<file path="config.mk">
export PLATFORM = asap7
export DESIGN_NAME = jstk_frame_filter
export DESIGN_NICKNAME = d
export VERILOG_FILES = /design/src/rtl/jstk_pkg.sv /design/src/rtl/jstk_axis_avg.sv /design/src/rtl/jstk_frame_filter.sv
export SDC_FILE = /design/constraint.sdc
export NUM_CORES = 1
export LEC_CHECK = 0
export BUFFER_PORTS_ARGS = -buffer_cell BUFx4_ASAP7_75t_R
export CAP_MARGIN = 20
export CELL_PAD_IN_SITES_DETAIL_PLACEMENT = 0
export CELL_PAD_IN_SITES_GLOBAL_PLACEMENT = 1
export CORE_ASPECT_RATIO = 1.2
export CORE_UTILIZATION = 30
export CORNER = TC
export CTS_CLUSTER_DIAMETER = 20
export CTS_CLUSTER_SIZE = 40
export DETAILED_ROUTE_END_ITERATION = 8
export PLACE_DENSITY = 0.6
export SLEW_MARGIN = 20
export SYNTH_ARGS = -nofsm -noshare
export SYNTH_HDL_FRONTEND = slang
export SYNTH_HIERARCHICAL = 1
export SYNTH_MINIMUM_KEEP_SIZE = 0
export SYNTH_SLANG_ARGS = --single-unit
export TNS_END_PERCENT = 10
</file>
<file path="constraint.sdc">
# times in ps, capacitances in fF
create_clock -name clk -period 260 [get_ports clk]
set_clock_uncertainty 15 [all_clocks]
set_input_delay 26 -clock clk [delete_from_list [all_inputs] [get_ports clk]]
set_output_delay 26 -clock clk [all_outputs]
set_load 3 [all_outputs]
</file>
<file path="src/rtl/jstk_pkg.sv">
// Shared definitions for the PmodJSTK frame conditioning path: axis type,
// joystick centre and the bit positions of each field inside a 40-bit frame.
package jstk_pkg;

    localparam int JSTK_AXIS_W  = 10;
    localparam int JSTK_FRAME_W = 40;
    localparam int JSTK_CENTER  = 512;

    // X and Y are split across two bytes each; buttons sit in the last byte.
    localparam int JSTK_X_LO_MSB = 39;
    localparam int JSTK_X_LO_LSB = 32;
    localparam int JSTK_X_HI_MSB = 25;
    localparam int JSTK_X_HI_LSB = 24;
    localparam int JSTK_Y_LO_MSB = 23;
    localparam int JSTK_Y_LO_LSB = 16;
    localparam int JSTK_Y_HI_MSB = 9;
    localparam int JSTK_Y_HI_LSB = 8;
    localparam int JSTK_BTN_MSB  = 1;
    localparam int JSTK_BTN_LSB  = 0;

    typedef logic [JSTK_AXIS_W-1:0] axis_t;

endpackage

</file>
<file path="src/rtl/jstk_axis_avg.sv">
// One axis of the S1 stage: power-of-two moving average with first-frame priming.
// With JSTK_FILTER_AVG_EN undefined this collapses to a plain sample register.
module jstk_axis_avg
    import jstk_pkg::*;
#(
    parameter int AVG_LOG2 = 2
) (
    input  logic  clk,
    input  logic  rst,
    input  logic  i_valid,
    input  axis_t i_sample,
    output axis_t o_value
);

    if (AVG_LOG2 < 1 || AVG_LOG2 > 4) begin : g_bad_avg_log2
        $error("jstk_axis_avg: AVG_LOG2 must be 1..4");
    end

`ifdef JSTK_FILTER_AVG_EN
    localparam int DEPTH = 1 << AVG_LOG2;
    localparam int SUM_W = JSTK_AXIS_W + AVG_LOG2;

    axis_t                r_hist [DEPTH];
    logic [SUM_W-1:0]     r_sum;
    logic [AVG_LOG2-1:0]  r_ptr;
    logic                 r_primed;

    // r_ptr always names the oldest slot; its width makes it wrap at DEPTH.
    always_ff @(posedge clk) begin
        if (rst) begin
            r_primed <= 1'b0;
            r_ptr    <= '0;
            r_sum    <= '0;
        end else if (i_valid) begin
            if (!r_primed) begin
                for (int i = 0; i < DEPTH; i++) begin
                    r_hist[i] <= i_sample;
                end
                r_sum    <= SUM_W'(i_sample) << AVG_LOG2;
                r_ptr    <= '0;
                r_primed <= 1'b1;
            end else begin
                r_hist[r_ptr] <= i_sample;
                r_sum         <= r_sum - SUM_W'(r_hist[r_ptr]) + SUM_W'(i_sample);
                r_ptr         <= r_ptr + 1'b1;
            end
        end
    end

    assign o_value = axis_t'(r_sum >> AVG_LOG2);
`else
    axis_t r_sample;

    always_ff @(posedge clk) begin
        if (rst) begin
            r_sample <= axis_t'(JSTK_CENTER);
        end else if (i_valid) begin
            r_sample <= i_sample;
        end
    end

    assign o_value = r_sample;
`endif

endmodule

</file>
<file path="src/rtl/jstk_frame_filter.sv">
// PmodJSTK frame conditioning: S0 capture/unpack, S1 axis averaging, S2 deadzone,
// button debounce and output register. Averaging enabled by JSTK_FILTER_AVG_EN.
module jstk_frame_filter
    import jstk_pkg::*;
#(
    parameter int AVG_LOG2   = 2,
    parameter int DEADZONE   = 64,
    parameter int BTN_FRAMES = 2
) (
    input  logic        clk,
    input  logic        rst,
    input  logic        ss,
    input  logic [39:0] frame_in,
    output logic [9:0]  xpos,
    output logic [9:0]  ypos,
    output logic [1:0]  buttons,
    output logic        dir_left,
    output logic        dir_right,
    output logic        dir_up,
    output logic        dir_down,
    output logic        out_valid,
    output logic [7:0]  frame_count
);

    if (DEADZONE < 0 || DEADZONE > 511 || BTN_FRAMES < 1 || BTN_FRAMES > 7) begin : g_bad_param
        $error("jstk_frame_filter: DEADZONE or BTN_FRAMES out of range");
    end

    localparam logic [10:0] THR_HI   = 11'(JSTK_CENTER + DEADZONE);
    localparam logic [10:0] THR_LO   = 11'(JSTK_CENTER - DEADZONE);
    localparam logic [2:0]  CNT_LAST = 3'(BTN_FRAMES - 1);

    // ---------------- S0: edge detect, capture, unpack ----------------
    logic  r_ss_q;
    logic  r_s0_valid;
    axis_t r_s0_x;
    axis_t r_s0_y;
    logic [1:0] r_s0_btn;
    logic  w_frame;
    logic  w_unused_bits;

    assign w_frame       = ss & ~r_ss_q;
    assign w_unused_bits = ^{frame_in[31:26], frame_in[15:10], frame_in[7:2]};

    always_ff @(posedge clk) begin
        if (rst) begin
            r_ss_q     <= 1'b1;
            r_s0_valid <= 1'b0;
        end else begin
            r_ss_q     <= ss;
            r_s0_valid <= w_frame;
            if (w_frame) begin
                r_s0_x   <= {frame_in[JSTK_X_HI_MSB:JSTK_X_HI_LSB], frame_in[JSTK_X_LO_MSB:JSTK_X_LO_LSB]};
                r_s0_y   <= {frame_in[JSTK_Y_HI_MSB:JSTK_Y_HI_LSB], frame_in[JSTK_Y_LO_MSB:JSTK_Y_LO_LSB]};
                r_s0_btn <= frame_in[JSTK_BTN_MSB:JSTK_BTN_LSB];
            end
        end
    end

    // ---------------- S1: averaging (inside jstk_axis_avg) ----------------
    logic       r_s1_valid;
    logic [1:0] r_s1_btn;
    axis_t      w_x_filt;
    axis_t      w_y_filt;

    jstk_axis_avg #(.AVG_LOG2(AVG_LOG2)) u_avg_x (
        .clk      (clk),
        .rst      (rst),
        .i_valid  (r_s0_valid),
        .i_sample (r_s0_x),
        .o_value  (w_x_filt)
    );

    jstk_axis_avg #(.AVG_LOG2(AVG_LOG2)) u_avg_y (
        .clk      (clk),
        .rst      (rst),
        .i_valid  (r_s0_valid),
        .i_sample (r_s0_y),
        .o_value  (w_y_filt)
    );

    always_ff @(posedge clk) begin
        if (rst) begin
            r_s1_valid <= 1'b0;
        end else begin
            r_s1_valid <= r_s0_valid;
            if (r_s0_valid) begin
                r_s1_btn <= r_s0_btn;
            end
        end
    end

    // ---------------- S2: debounce, deadzone, output register ----------------
    logic [2:0] r_btn_cnt  [2];
    logic [2:0] w_cnt_next [2];
    logic [1:0] w_btn_next;
    logic [1:0] w_btn_same;
    logic [1:0] w_btn_fire;

    // The output flips only once a differing raw value has been seen BTN_FRAMES frames in a row.
    for (genvar gi = 0; gi < 2; gi++) begin : g_debounce
        assign w_btn_same[gi] = (r_s1_btn[gi] == buttons[gi]);
        assign w_btn_fire[gi] = !w_btn_same[gi] && (r_btn_cnt[gi] == CNT_LAST);
        assign w_btn_next[gi] = w_btn_fire[gi] ? r_s1_btn[gi] : buttons[gi];
        assign w_cnt_next[gi] = (w_btn_same[gi] || w_btn_fire[gi]) ? 3'd0 : r_btn_cnt[gi] + 3'd1;
    end

    always_ff @(posedge clk) begin
        if (rst) begin
            xpos        <= 10'(JSTK_CENTER);
            ypos        <= 10'(JSTK_CENTER);
            buttons     <= 2'b00;
            dir_left    <= 1'b0;
            dir_right   <= 1'b0;
            dir_up      <= 1'b0;
            dir_down    <= 1'b0;
            out_valid   <= 1'b0;
            frame_count <= 8'd0;
            for (int i = 0; i < 2; i++) begin
                r_btn_cnt[i] <= 3'd0;
            end
        end else begin
            out_valid <= r_s1_valid;
            if (r_s1_valid) begin
                xpos        <= w_x_filt;
                ypos        <= w_y_filt;
                dir_right   <= {1'b0, w_x_filt} > THR_HI;
                dir_left    <= {1'b0, w_x_filt} < THR_LO;
                dir_up      <= {1'b0, w_y_filt} > THR_HI;
                dir_down    <= {1'b0, w_y_filt} < THR_LO;
                buttons     <= w_btn_next;
                frame_count <= frame_count + 8'd1;
                for (int i = 0; i < 2; i++) begin
                    r_btn_cnt[i] <= w_cnt_next[i];
                end
            end
        end
    end

endmodule
</file>
<file path="asap7_excerpts/config.mk">
# Excerpt of asap7/config.mk
# A value set with ?= is a default, which the design's own settings replace.
export DONT_USE_CELLS          = *x1p*_ASAP7* *xp*_ASAP7*
export DONT_USE_CELLS          += SDF* ICG*
export IO_PLACER_H             ?= M4
export IO_PLACER_V             ?= M5
export MIN_ROUTING_LAYER       ?= M2
export MIN_CLK_ROUTING_LAYER   ?= M4
export MAX_ROUTING_LAYER       ?= M7
</file>
<file path="asap7_excerpts/tech.lef">
# Excerpt of asap7/lef/asap7_tech_1x_201209.lef
LAYER M1
  TYPE ROUTING ;
  DIRECTION VERTICAL ;
  PITCH 0.036 ;
  WIDTH 0.018 ;
END M1
LAYER M2
  TYPE ROUTING ;
  DIRECTION HORIZONTAL ;
  WIDTH 0.018 ;
  PITCH 0.045 0.036 ;
END M2
LAYER M3
  TYPE ROUTING ;
  DIRECTION VERTICAL ;
  PITCH 0.036 ;
  WIDTH 0.018 ;
END M3
LAYER M4
  TYPE ROUTING ;
  DIRECTION HORIZONTAL ;
  PITCH 0.048 ;
  WIDTH 0.024 ;
END M4
LAYER M5
  TYPE ROUTING ;
  DIRECTION VERTICAL ;
  PITCH 0.048 ;
  WIDTH 0.024 ;
END M5
LAYER M6
  TYPE ROUTING ;
  DIRECTION HORIZONTAL ;
  PITCH 0.064 ;
  WIDTH 0.032 ;
END M6
LAYER M7
  TYPE ROUTING ;
  DIRECTION VERTICAL ;
  PITCH 0.064 ;
  WIDTH 0.032 ;
  TYPE ROUTING ;
  DIRECTION VERTICAL ;
END M7
# Excerpt of asap7/lef/asap7sc7p5t_28_R_1x_220121a.lef
SITE asap7sc7p5t
  CLASS CORE ;
  SIZE 0.054 BY 0.270 ;
END asap7sc7p5t
</file>
<file path="asap7_excerpts/setRC.tcl">
# Excerpt of asap7/setRC.tcl
# Resistance in kohm and capacitance in fF, per um of wire. Final timing uses extracted values instead.
set_layer_rc -layer M2 -resistance 4.62311E-02 -capacitance 1.84542E-01
set_layer_rc -layer M3 -resistance 3.63251E-02 -capacitance 1.53955E-01
set_layer_rc -layer M4 -resistance 2.03083E-02 -capacitance 1.89434E-01
set_layer_rc -layer M5 -resistance 1.93005E-02 -capacitance 1.71593E-01
set_layer_rc -layer M6 -resistance 1.18619E-02 -capacitance 1.76146E-01
set_layer_rc -layer M7 -resistance 1.25311E-02 -capacitance 1.47030E-01
set_wire_rc -signal -resistance 3.23151E-02 -capacitance 1.73323E-01
set_wire_rc -clock -resistance 5.13971E-02 -capacitance 1.44549E-01
</file>
<file path="asap7_excerpts/cells.lib">
/* An excerpt, not the whole library; the values are those that the flow read. Cells: for some kinds
   of gate, the type with the most total area after synthesis (run 1). It also covers part of the
   worst setup path after layout (run 1). Some of that path's arcs have their delay table, in full.
   Where several tables fit an arc's edges, the slowest sets its delay; tables that set no delay on
   this path are left out. All files have the units and conditions of the first. Other cells,
   attributes and tables are omitted. */
/* asap7/lib/NLDM/asap7sc7p5t_AO_RVT_TT_nldm_211120.lib.gz */
library (asap7sc7p5t_AO_RVT_TT_nldm_211120) {
  delay_model : table_lookup;
  capacitive_load_unit (1,ff);
  leakage_power_unit : "1pW";
  time_unit : "1ps";
  voltage_unit : "1V";
  input_threshold_pct_fall : 50;
  input_threshold_pct_rise : 50;
  nom_temperature : 25;
  nom_voltage : 0.7;
  output_threshold_pct_fall : 50;
  output_threshold_pct_rise : 50;
  slew_lower_threshold_pct_fall : 10;
  slew_lower_threshold_pct_rise : 10;
  slew_upper_threshold_pct_fall : 90;
  slew_upper_threshold_pct_rise : 90;
  operating_conditions (PVT_0P7V_25C) {
    process : 1;
    temperature : 25;
    voltage : 0.7;
  }
  cell (AO21x1_ASAP7_75t_R) {
    area : 0.08748;
    leakage_power () {
      value : 121.333;
    }
    pin (Y) {
      direction : output;
      function : "(A1 * A2) + (B)";
    }
    pin (A1) {
      direction : input;
      capacitance : 0.556025;
    }
    pin (A2) {
      direction : input;
      capacitance : 0.57002;
    }
    pin (B) {
      direction : input;
      capacitance : 0.570737;
    }
  }
}
/* asap7/lib/NLDM/asap7sc7p5t_INVBUF_RVT_TT_nldm_220122.lib.gz */
library (asap7sc7p5t_INVBUF_RVT_TT_nldm_211120) {
  cell (INVx1_ASAP7_75t_R) {
    area : 0.04374;
    leakage_power () {
      value : 51.1588;
    }
    pin (Y) {
      direction : output;
      function : "!A";
    }
    pin (A) {
      direction : input;
      capacitance : 0.619928;
    }
  }
}
/* asap7/lib/NLDM/asap7sc7p5t_OA_RVT_TT_nldm_211120.lib.gz */
library (asap7sc7p5t_OA_RVT_TT_nldm_211120) {
  lu_table_template (delay_template_7x7_x1) {
    variable_1 : input_net_transition;
    variable_2 : total_output_net_capacitance;
  }
  cell (OA211x2_ASAP7_75t_R) {
    area : 0.11664;
    leakage_power () {
      value : 158.446;
    }
    pin (Y) {
      direction : output;
      function : "(A1 * B * C) + (A2 * B * C)";
      timing () {
        related_pin : "B";
        timing_sense : positive_unate;
        timing_type : combinational;
        when : "(A1 * !A2 * C)";
        cell_rise (delay_template_7x7_x1) {
          index_1 ("5, 10, 20, 40, 80, 160, 320");
          index_2 ("1.44, 2.88, 5.76, 11.52, 23.04, 46.08, 92.16");
          values ( \
            "26.8818, 31.0281, 37.9467, 50.1632, 73.3095, 118.95, 209.947", \
            "28.1596, 32.3016, 39.224, 51.4423, 74.5994, 120.24, 211.237", \
            "30.5514, 34.6914, 41.607, 53.8302, 76.9886, 122.632, 213.629", \
            "35.2752, 39.3389, 46.2939, 58.5393, 81.6918, 127.335, 218.341", \
            "41.9264, 46.1961, 53.2508, 65.6439, 88.9359, 134.556, 225.561", \
            "51.2386, 55.7007, 62.8966, 75.3575, 98.6888, 144.629, 235.633", \
            "61.6495, 66.6284, 74.2375, 86.9493, 110.284, 155.894, 247.075" \
          );
        }
      }
    }
    pin (A1) {
      direction : input;
      capacitance : 0.488092;
    }
    pin (A2) {
      direction : input;
      capacitance : 0.516908;
    }
    pin (B) {
      direction : input;
      capacitance : 0.393812;
    }
    pin (C) {
      direction : input;
      capacitance : 0.404454;
    }
  }
}
/* asap7/lib/NLDM/asap7sc7p5t_SEQ_RVT_TT_nldm_220123.lib */
library (asap7sc7p5t_SEQ_RVT_TT_nldm_220123) {
  lu_table_template (delay_template_7x7) {
    variable_1 : input_net_transition;
    variable_2 : total_output_net_capacitance;
  }
  cell (DFFHQNx1_ASAP7_75t_R) {
    area : 0.2916;
    leakage_power () {
      value : 229.737;
    }
    pin (QN) {
      direction : output;
      function : "IQN";
      timing () {
        related_pin : "CLK";
        timing_sense : non_unate;
        timing_type : rising_edge;
        cell_fall (delay_template_7x7) {
          index_1 ("5, 10, 20, 40, 80, 160, 320");
          index_2 ("0.72, 1.44, 2.88, 5.76, 11.52, 23.04, 46.08");
          values ( \
            "45.3965, 50.6291, 58.9449, 71.3712, 92.0028, 130.155, 205.035", \
            "47.1353, 52.3665, 60.6831, 73.1098, 93.7363, 131.906, 206.78", \
            "50.4067, 55.6394, 63.9543, 76.3841, 97.0178, 135.181, 210.049", \
            "56.0443, 61.2689, 69.5821, 82.014, 102.663, 140.816, 215.688", \
            "63.7522, 69.0054, 77.3232, 89.7627, 110.403, 148.556, 223.446", \
            "74.2208, 79.4393, 87.7537, 100.194, 120.85, 159.017, 233.905", \
            "88.24, 93.4425, 101.744, 114.199, 134.848, 173.039, 247.907" \
          );
        }
      }
    }
    pin (CLK) {
      direction : input;
      capacitance : 0.474736;
    }
    pin (D) {
      direction : input;
      capacitance : 0.558822;
    }
    ff (IQN,IQNN) {
      clocked_on : "CLK";
      next_state : "!D";
    }
  }
}
/* asap7/lib/NLDM/asap7sc7p5t_SIMPLE_RVT_TT_nldm_211120.lib.gz */
library (asap7sc7p5t_SIMPLE_RVT_TT_nldm_211120) {
  lu_table_template (delay_template_7x7_x1) {
    variable_1 : input_net_transition;
    variable_2 : total_output_net_capacitance;
  }
  cell (NAND2x1_ASAP7_75t_R) {
    area : 0.08748;
    leakage_power () {
      value : 91.2355;
    }
    pin (Y) {
      direction : output;
      function : "(!A) + (!B)";
    }
    pin (A) {
      direction : input;
      capacitance : 0.990183;
    }
    pin (B) {
      direction : input;
      capacitance : 0.990331;
    }
  }
  cell (OR4x1_ASAP7_75t_R) {
    area : 0.10206;
    pin (Y) {
      direction : output;
      function : "(A) + (B) + (C) + (D)";
      timing () {
        related_pin : "A";
        timing_sense : positive_unate;
        timing_type : combinational;
        cell_fall (delay_template_7x7_x1) {
          index_1 ("5, 10, 20, 40, 80, 160, 320");
          index_2 ("0.72, 1.44, 2.88, 5.76, 11.52, 23.04, 46.08");
          values ( \
            "31.7586, 35.8419, 42.4204, 53.4668, 73.1916, 110.874, 185.607", \
            "32.5444, 36.6141, 43.2247, 54.2586, 73.9771, 111.687, 186.401", \
            "34.8746, 38.9533, 45.5377, 56.5837, 76.3293, 114.017, 188.751", \
            "40.6072, 44.657, 51.1899, 62.2446, 81.9758, 119.677, 194.4", \
            "49.3428, 53.5045, 60.4767, 71.8602, 91.7959, 129.553, 204.302", \
            "62.3564, 66.7744, 73.6248, 84.9738, 105.066, 143.264, 217.928", \
            "81.5583, 86.2878, 93.4991, 105.023, 125.225, 163.369, 238.772" \
          );
        }
      }
    }
    pin (A) {
      direction : input;
      capacitance : 0.596175;
    }
    pin (B) {
      direction : input;
      capacitance : 0.551855;
    }
    pin (C) {
      direction : input;
      capacitance : 0.547777;
    }
    pin (D) {
      direction : input;
      capacitance : 0.567232;
    }
  }
}
</file>
=== Cells and area after synthesis (run 1), for the excerpt's cell types ===
{| class="wikitable"
|+ Instances and area
! cell type !! number !! total area (um2)
|-
| DFFHQNx1 || 88 || 25.661
|-
| OA211x2 || 42 || 4.899
|-
| INVx1 || 87 || 3.805
|-
| AO21x1 || 27 || 2.362
|-
| NAND2x1 || 27 || 2.362
|-
| OR4x1 || 5 || 0.510
|-
| types not in the excerpt (24) || 119 || 11.810
|-
| total || 395 || 51.409
|}

=== Worst setup path after layout (run 1), arc by arc ===
Loads are pin plus wire capacitance. Wire resistance can move a delay away from a plain table lookup.

* Kind: reg-to-reg
* Launch clock arrival: 63.1 ps

{| class="wikitable"
|+ Arcs
! cell type !! pins !! transitions !! wire delay to the input (ps) !! slew at the input (ps) !! output load (fF) !! cell delay (ps)
|-
| DFFHQNx1 || CLK->QN || rise->fall || 0.0 || 25.6 || 3.90 || 69.8
|-
| OR4x1 || A->Y || fall->fall || 0.2 || 42.8 || 4.09 || 56.2
|-
| OR3x1 || C->Y || fall->fall || 0.6 || 38.7 || 1.72 || 39.3
|-
| NAND2x1 || B->Y || fall->rise || 0.1 || 19.4 || 0.53 || 12.2
|-
| OA211x2 || B->Y || rise->rise || 0.1 || 17.4 || 0.62 || 27.6
|}

* Data arrival time: 269.2 ps
* Required time: 297.0 ps
* Slack: 27.7 ps

==> reports/qor.csv, run 1 <==
stage;metric;value;unit
power_and_ir_drop;ir_drop;0.00452;V
critical_path;rr_worst_depth;4;
sta;setup_viol;0;
finish;layout_common_cells;DFFHQNx1, INVx1, BUFx4, BUFx2, OA211x2;
power_and_ir_drop;finalPower;846;µW
finish;drive_above_1_share;42.9;%
finish;final_util;38.8;%
clock_network;clock_sinks;88;
sta;rsz0062_at_grt;no;
finish;fin_area;64.7;µm²
synth;avgSynthCellArea;0.130;µm²
synth;synthCells;395;
synth;postSynthNetCount;438;
grt;grt_use_total;4.92;%
clock_network;cts_tree;built;
route;remaining_drc_errors;0;
die;initial_core_util;30.8;%
grt;grt-ovfl-total;0;
finish;layout_commonest_cell;DFFHQNx1;
sta;timing.fmax;4300;MHz
die;coreArea;167;µm²
synth;synth.yosys.seq_area_share;49.9;%
hold_path;min_path_type;input port to flop;
critical_path;cp_cell_sequence;OR4x1 > OR3x1 > NAND2x1 > OA211x2;
synth;synth_top_area_share;49.9;%
route;viasPerCell;5.42;
route;wl_m2;397;µm
route;highest_layer;M5;
clock_network;insertion_delay;64;ps
route;vias;3315;
hold_path;whs_path_depth;4;
synth;synth.area.top_cells;DFFHQNx1, OA211x2, INVx1;
clock_network;htree_levels;3;
hold_path;worstHoldStart;frame_in[0];
die;die-area;228;µm²
die;io_pins;78;
synth;synth.distinct_cells;30;
critical_path;crit_slowest_cell;DFFHQNx1;
sta;finalSetupTns;0;ps
placed_design;dpl_cell_area;59.2;µm²
synth;yosysWarnings;34;
clock_network;root_buffer;BUFx4;
critical_path;critical_path_class;flop to flop;
critical_path;arrival;269;ps
route;routedWlPerCell;1.42;µm
die;die_h;16.3;µm
critical_path;cp-startpoint;r_s1_valid;
clock_network;ctsResizeCount;0;
critical_path;regToRegStartpoint;r_s1_valid;
route;first_iter_violations;102;
placed_design;port_buffers;59;
synth;synth_seq_cells;88;
route;drt-pass1-iter-count;3;
critical_path;critPathMaxStageDelay;70;ps
synth;synth_area;51.4;µm²
power_and_ir_drop;powerDensity;13100;nW/µm²
die;core.rowCount;52;
critical_path;cp_max_fo;5;
sta;slew_viol_final;0;
placed_design;dp_hpwl;642;µm
route;wl_m3;385;µm
power_and_ir_drop;p_leak;63.1;nW
synth;synth_largest_area_cell;DFFHQNx1;
route;ant_nets;0;
route;dr_wl_m4;47;µm
grt;grt_pass1_wl;1460;µm
route;drt-total-wl;867;µm
grt;grt_max_degree;27;
outcome;status;complete, no violations;
clock_network;cts_buffer_depth;2;
sta;relSlewSlack;73.9;%
sta;worst_slew_pin_slew;83.4;ps
clock_network;clkTransAtPathRegs;27;ps
placed_design;gp_congestion;0.517;
sta;fin_crit;232;ps
sta;fin_crit_sh;89.3;%
critical_path;end_kind;flop;
finish;diodes;0;
critical_path;critPathLaunchType;flop;
critical_path;critPathRequiredTime;297;ps
sta;hold_violations;0;
grt;grt_pass1_vias;3210;
finish;synthToLayoutAreaGrowth;25.8;%
die;die_w;14.0;µm
flow_run;maxCapViolCount;0;
clock_network;numCtsBuffers;9;
finish;layout.nets;546;
[logic make-up after synthesis]
| logic type | share of synthesized area [%] |
|---|---|
| AOI/OAI and AO/OA | 18.0 |
| and+or+nand+nor | 18.8 |
| xor gates and xnor gates | 1.59 |
| DFF | 49.9 |
| buffers and inverters | 11.7 |
[state kept, by name, summed over array words and instances, names as in the netlist, 2 cells and up]
register / flops
r_s0_x: 10
r_s1_btn: 2
u_avg_y/o_value: 10
r_btn_cnt: 6
r_s0_btn: 2
xpos: 10
u_avg_x/o_value: 10
r_s0_y: 10
ypos: 10
frame_count: 8
buttons: 2
[cell usage after synthesis]
library cell	n
DFFHQNx1	88
INVx1	87
OA211x2	42
AO21x1	27
NAND2x1	27
NOR2x1	26
OR2x2	22
AND3x1	11
BUFx2	9
OA21x2	8
OR3x1	7
OR4x1	5
AND2x2	4
AO221x1	3
BUFx3	3
BUFx6f	3
XOR2x2	3
AND4x1	2
AND5x1	2
AO21x2	2
BUFx12f	2
INVx2	2
OAI21x1	2
OAI22x1	2
AND2x4	1
BUFx4f	1
INVx4	1
OR3x2	1
XNOR2x1	1
XNOR2x2	1
[worst max-delay path: cells and delay by family (launching register included)]
family / cells / cell delay [ps]
AOI/OAI and AO/OA: 1 / 28
and+or+nand+nor: 3 / 108
DFF: 1 / 70
[cell type report]
cell class / instances / area [µm²]
repair buffers: 115 / 10.2
well taps: 104 / 3.03
inverters: 90 / 4.01
clock inverters: 3 / 0.219
multi-input cells: 199 / 19.7
fillers: 854 / 102
flip-flops and latches: 88 / 25.7
clock buffers: 13 / 1.79
[metal layers]
metal	global-route usage (%)	up-vias
M1	-	1469
M2	11.4	1691
M3	9.01	114
M4	1.66	41
M5	2.15	0
M6	0	0
M7	0	-
[repair_timing]
item,in CTS,in global routing
hold buffers,48,0
setup buffers,0,0
hold endpoints to repair,34,0
[per-stage QoR]
stage          setup WS [ps]  instances  hold WS, ps
6_report                27.7        612         5.91
5_1_grt                 17.7        612         1.12
4_1_cts                 25.7        612         2.95
3_5_place_dp            25.6        548         39.6
3_3_place_gp            24.5        548         40.8
2_1_floorplan           32.0        395         15.0
[path summary, 6_finish.rpt]
check / end / slack (ps)
setup / recovery: frame_count[5] / 28
hold / removal: r_s0_btn[0] / 6
setup reg to reg: frame_count[5] / 28
hold reg to reg: dir_left / 39
[power by group]
part           switching [mW]  internal [mW]
Combinational          0.0436         0.0652
Clock                   0.136          0.135
Sequential             0.0208          0.445
Power figures use the tool's default switching activity.
==> inputs of run 2 (changes only) <==
- CORE_UTILIZATION: 30 -> 43
- PLACE_DENSITY: 0.6 -> 0.8
==> reports/qor.csv, run 2 (synthesized netlist as in run 1, its figures left out) <==
stage;metric;value;unit;change
critical_path;cp_cell_sequence;OR4x1 > OR3x1 > NAND2x1 > OA211x2;;
placed_design;gp_congestion;0.520;;+0.58%
die;die-area;167;µm²;-27%
critical_path;critPathRequiredTime;297;ps;about the same
sta;setup_viol;0;;unchanged
grt;grt_max_degree;26;;-3.7%
route;remaining_drc_errors;0;;unchanged
route;drt-pass1-iter-count;3;;unchanged
critical_path;arrival;274;ps;+4 ps
route;viasPerCell;5.57;;+2.7%
power_and_ir_drop;ir_drop;0.00491;V;+8.7%
finish;layout.nets;546;;unchanged
die;core.rowCount;44;;-15%
grt;m3_usage;11.3;%;+2.3 points
power_and_ir_drop;finalPower;866;µW;+2.3%
sta;slew_viol_final;0;;unchanged
clock_network;clock_sinks;88;;unchanged
clock_network;insertion_delay;63;ps;about the same
power_and_ir_drop;powerDensity;13400;nW/µm²;+2.6%
clock_network;htree_levels;3;;unchanged
sta;relSlewSlack;74.5;%;+0.52 points
hold_path;whs_path_depth;3;;-1
critical_path;crit_slowest_cell;DFFHQNx1;;
clock_network;cts_buffer_depth;2;;unchanged
placed_design;dp_hpwl;579;µm;-9.8%
die;die_w;12.0;µm;-14%
grt;m2_usage;13.2;%;+1.8 points
finish;layout_common_cells;DFFHQNx1, INVx1, BUFx4, BUFx2, OA211x2;;
hold_path;min_path_type;input port to flop;;
die;coreArea;118;µm²;-29%
finish;diodes;0;;unchanged
critical_path;critPathBufInv;0;;unchanged
grt;grt.busiest_layer;M2;;
route;first_iter_violations;99;;-2.9%
clock_network;numCtsBuffers;9;;unchanged
die;die_h;14.0;µm;-14%
grt;grt-ovfl-total;0;;unchanged
route;vias;3317;;+0.060%
critical_path;rr_worst_depth;4;;unchanged
finish;synthToLayoutAreaGrowth;25.4;%;
route;routedWlPerCell;1.30;µm;-8.6%
placed_design;port_buffers;59;;unchanged
critical_path;critical_path_class;flop to flop;;
power_and_ir_drop;p_leak;63.7;nW;+0.91%
sta;finalSetupTns;0;ps;unchanged
sta;worst_slew_pin_slew;81.7;ps;-1.66 ps
critical_path;end_kind;flop;;
critical_path;critPathLaunchType;flop;;
critical_path;worst-path-stages;4;;unchanged
finish;instances_no_fill;596;;-2.6%
die;initial_core_util;43.6;%;+13 points
sta;rsz0062_at_grt;no;;
clock_network;cts_setup_buffers;0;;unchanged
grt;m4_usage;1.78;%;+0.12 points
clock_network;root_buffer;BUFx4;;
die;io_pins;78;;unchanged
critical_path;critical-path-top-delay-family;simple AND/OR/NAND/NOR gates;;
sta;timing.fmax;4220;MHz;-2.0%
grt;grt_pass1_vias;3195;;-0.47%
sta;hold_violations;0;;unchanged
finish;layout_commonest_cell;DFFHQNx1;;
route;ant_nets;0;;unchanged
clock_network;ctsResizeCount;0;;unchanged
clock_network;cts_tree;built;;
route;drt-total-wl;772;µm;-11%
finish;nFillCells;655;;-23%
clock_network;clkTransAtPathRegs;26;ps;about the same
critical_path;critPathMaxStageDelay;78;ps;+8 ps
placed_design;dp_cells;532;;-2.9%
critical_path;cp_max_fo;7;;+2
finish;final_util;54.6;%;+16 points
grt;grt_pass1_wl;1330;µm;-8.6%
sta;fin_crit_sh;91.2;%;+1.9 points
finish;drive_above_1_share;42.9;%;unchanged
flow_run;maxCapViolCount;0;;unchanged
grt;grt_use_total;5.99;%;+1.1 points
sta;fin_crit;237;ps;+4.83 ps
outcome;status;complete, no violations;;
-- run 2: cell count changes in the layout (fill, tap and decap cells not counted), sizes merged --
cell,change
BUF,+1
INV,-1
-- run 2: stage by stage --
| stage | instance area [µm²] | setup slack (ps) | hold slack [ps] |
|---|---|---|---|
| floorplan | 51.4 | 32.0 | 15.0 |
| global placement | 58.8 | 25.2 | 37.4 |
| detailed placement | 58.8 | 23.1 | 37.3 |
| CTS | 64.5 | 23.1 | 1.20 |
| global route | 64.5 | 15.4 | 1.43 |
| finish | 64.5 | 22.9 | 2.88 |
-- run 2: report_power, final --
| group | switching [mW] | internal, mW | total, mW |
|---|---|---|---|
| clock | 0.133 | 0.159 | 0.292 |
| sequential | 0.0207 | 0.445 | 0.466 |
| combinational | 0.0431 | 0.0654 | 0.109 |
-- run 2: metal layers --
layer / routed length, µm / share of wire, %
M3: 369 / 48
M7: 0 / 0
M4: 44 / 5.7
M5: 34 / 4.4
M6: 0 / 0
M2: 324 / 42
-- run 2: area by class of cell --
class                           instances  area, µm²  share of cell area (%)
Clock inverter                          2      0.146                   0.226
Timing Repair Buffer                  115       10.3                    15.9
Inverter                               90       4.01                    6.22
Clock buffer                           14       2.08                    3.23
Multi-Input combinational cell        199       19.7                    30.6
Sequential cell                        88       25.7                    39.8
Tap cell                               88       2.57                    3.98
-- run 2: worst reg2reg max path: stages (launching register included) --
cell and delay, ps:
DFFHQNx1 78, OR4x1 55, OR3x1 38, NAND2x1 12
OA211x2 28
-- run 2: worst paths after layout --
| path | startpoint | to | slack [ps] |
|---|---|---|---|
| worst max-delay path | r_s1_valid | frame_count[5] | 23 |
| worst min-delay path | rst | r_s1_valid | 3 |
| worst max register to register | r_s1_valid | frame_count[5] | 23 |
| worst min register to register | dir_down | dir_down | 37 |
-- run 2: timing repair --
| action | in CTS | in global routing |
|---|---|---|
| endpoints found under the setup margin | 0 | 0 |
| hold buffers | 48 | 0 |
| hold endpoints to repair | 29 | 0 |
==> inputs of run 3 (changes only) <==
- ABC_AREA: unset -> 1
- CORE_UTILIZATION: 43 -> 45
- PLACE_DENSITY: 0.8 -> 0.82
- RECOVER_POWER: unset -> 50
==> reports/qor.csv, run 3 <==
stage;metric;value;unit;change
critical_path;cpMostUsedCell;NOR2x2;;
sta;slew_viol_final;0;;unchanged
finish;layout.nets;572;;+4.8%
critical_path;cp_max_fo;15;;+8
sta;hold_violations;0;;unchanged
clock_network;htree_levels;3;;unchanged
die;die_h;14.4;µm;+2.7%
critical_path;critPathMaxStageDelay;52;ps;-26 ps
hold_path;min_path_type;input port to flop;;
critical_path;end_kind;flop;;
die;die_w;12.3;µm;+2.6%
route;routedWlPerCell;1.26;µm;-2.9%
clock_network;root_buffer;BUFx4;;
clock_network;clkTransAtPathRegs;25;ps;about the same
die;io_pins;78;;unchanged
finish;nFillCells;657;;+0.31%
critical_path;crit_slowest_cell;DFFHQNx1;;
critical_path;critical_path_class;flop to flop;;
grt;grt_pass1_vias;3328;;+4.2%
sta;timing.fmax;4150;MHz;-1.6%
clock_network;insertion_delay;63;ps;about the same
finish;layout_commonest_cell;DFFHQNx1;;
route;first_iter_violations;57;;-42%
finish;layout_common_cells;DFFHQNx1, INVx1, BUFx4, NOR2x1, BUFx2;;
synth;postSynthNetCount;458;;+4.6%
critical_path;cp_cell_sequence;BUFx2 > NOR2x2 > INVx2 > NOR2x1 > NAND2x1 > AND2x2 > NOR2x2;;
die;coreArea;125;µm²;+5.6%
finish;synthToLayoutAreaGrowth;21.2;%;
route;viasPerCell;5.35;;-3.9%
clock_network;cts_buffer_depth;2;;unchanged
synth;synth.most_common_cell;DFFHQNx1;;
synth;synth_seq_cells;88;;unchanged
die;initial_core_util;45.9;%;+2.3 points
route;vias;3339;;+0.66%
grt;m2_usage;12.4;%;-0.81 points
finish;diodes;0;;unchanged
route;drt-pass1-iter-count;3;;unchanged
synth;synth.distinct_cells;37;;+23%
grt;m3_usage;11.6;%;+0.28 points
power_and_ir_drop;powerDensity;11500;nW/µm²;-14%
flow_run;maxCapViolCount;0;;unchanged
sta;whs;7.41;ps;+4.54 ps
synth;synthArstFlopShare;0;%;unchanged
route;ant_nets;0;;unchanged
grt;grt-ovfl-total;0;;unchanged
synth;ys_top_cells_by_count;DFFHQNx1, INVx1, NOR2x1, OAI21x1;;
sta;worst_slew_pin_slew;85.3;ps;+3.62 ps
grt;grt_pass1_wl;1390;µm;+4.2%
grt;grt_max_degree;26;;unchanged
synth;synth.yosys.seq_area_share;44.9;%;-5.1 points
synth;yosysWarnings;34;;unchanged
sta;finalSetupTns;0;ps;unchanged
finish;drive_above_1_share;40.6;%;-2.3 points
placed_design;dp_hpwl;634;µm;+9.5%
critical_path;critPathRequiredTime;305;ps;+8 ps
critical_path;critPathBufInv;2;;+2
sta;relSlewSlack;73.3;%;-1.1 points
synth;synth_area;57.2;µm²;+11%
clock_network;numCtsBuffers;9;;unchanged
synth;ys.flop_type;DFFHQNx1;;
outcome;status;complete, no violations;;
placed_design;gp_congestion;0.533;;+2.6%
finish;instances_no_fill;624;;+4.7%
sta;fin_crit;241;ps;+3.75 ps
power_and_ir_drop;ir_drop;0.00349;V;-29%
clock_network;clock_sinks;88;;unchanged
synth;synth_top_area_share;44.9;%;-5.1 points
route;remaining_drc_errors;0;;unchanged
synth;synthCells;415;;+5.1%
sta;rsz0062_at_grt;no;;
critical_path;critPathLaunchType;flop;;
route;drt-total-wl;785;µm;+1.7%
sta;fin_crit_sh;92.6;%;+1.4 points
placed_design;port_buffers;59;;unchanged
critical_path;critical-path-top-delay-family;simple AND/OR/NAND/NOR gates;;
synth;avgSynthCellArea;0.138;µm²;+5.9%
power_and_ir_drop;p_leak;65.6;nW;+2.9%
grt;grt_use_total;5.97;%;-0.020 points
die;core.rowCount;45;;+2.3%
critical_path;arrival;286;ps;+12 ps
sta;setup_viol;0;;unchanged
synth;synth_largest_area_cell;DFFHQNx1;;
synth;synth.area.top_cells;DFFHQNx1, NOR2x1, NOR2x2;;
grt;grt.busiest_layer;M2;;
clock_network;cts_tree;built;;
placed_design;dp_cells;560;;+5.3%
grt;m4_usage;2.51;%;+0.73 points
die;die-area;176;µm²;+5.4%
==> run 3: kinds of logic after synthesis <==
logic type,synth area share [%]
flops,44.9
simple gates,22.9
compound gates,18.0
buf+inv,12.8
xor+xnor,1.43
==> run 3: cell type report <==
cell class | instances | area [µm²] | area share (%)
inverter | 95 | 5.28 | 7.61
sequential | 88 | 25.7 | 37.0
clock buffer | 14 | 1.41 | 2.04
multi-input combinational | 219 | 24.0 | 34.6
clock inverter | 2 | 0.146 | 0.210
timing repair buffer | 116 | 10.2 | 14.7
tap | 90 | 2.62 | 3.78
==> run 3: worst reg2reg max path, stage delays in order (launching register included) <==
cell and delay, ps:
DFFHQNx1 52, BUFx2 36, NOR2x2 37, INVx2 22, NOR2x1 17, NAND2x1 20
AND2x2 28, NOR2x2 10
==> run 3: path summary, 6_finish.rpt <==
path / from / to / slack [ps] / cells past startpoint
max: r_s1_valid / r_btn_cnt[0][2] / 19 / 7
min: frame_in[21] / r_s0_y[5] / 7 / 4
max reg2reg: r_s1_valid / r_btn_cnt[0][2] / 19 / 7
min reg2reg: xpos[9] / xpos[9] / 38 / 1
==> run 3: where the power goes <==
| group | total, mW | internal (mW) | switching, mW |
|---|---|---|---|
| Combinational | 0.114 | 0.0626 | 0.0516 |
| Clock | 0.221 | 0.0939 | 0.127 |
| Sequential | 0.465 | 0.442 | 0.0224 |
| Total | 0.800 | 0.599 | 0.201 |
==> run 3: repair_timing <==
item / in CTS / in global routing
resized for setup: 0 / 0
hold buffers: 48 / 0
endpoints found under the hold margin: 33 / 0
setup buffers: 0 / 0
==> run 3: per-layer routing <==
metal	wire [µm]	vias to the layer above
M1	-	1507
M2	303	1668
M3	389	124
M4	53	40
M5	38	0
M6	0	0
M7	0	-
==> run 3: per-stage QoR <==
step | worst slack, ps | total power [mW] | instance area [µm²] | util (%)
6_report | 19.1 | 0.800 | 69.4 | 55.6
2_1_floorplan | 41.8 | 0.568 | 57.2 | -
3_5_place_dp | 29.4 | 0.586 | 64.7 | 51.9
4_1_cts | 17.1 | 0.807 | 69.8 | 56.0
3_3_place_gp | 29.3 | 0.584 | 64.7 | 51.9
5_1_grt | 7.83 | 0.826 | 69.4 | 55.6
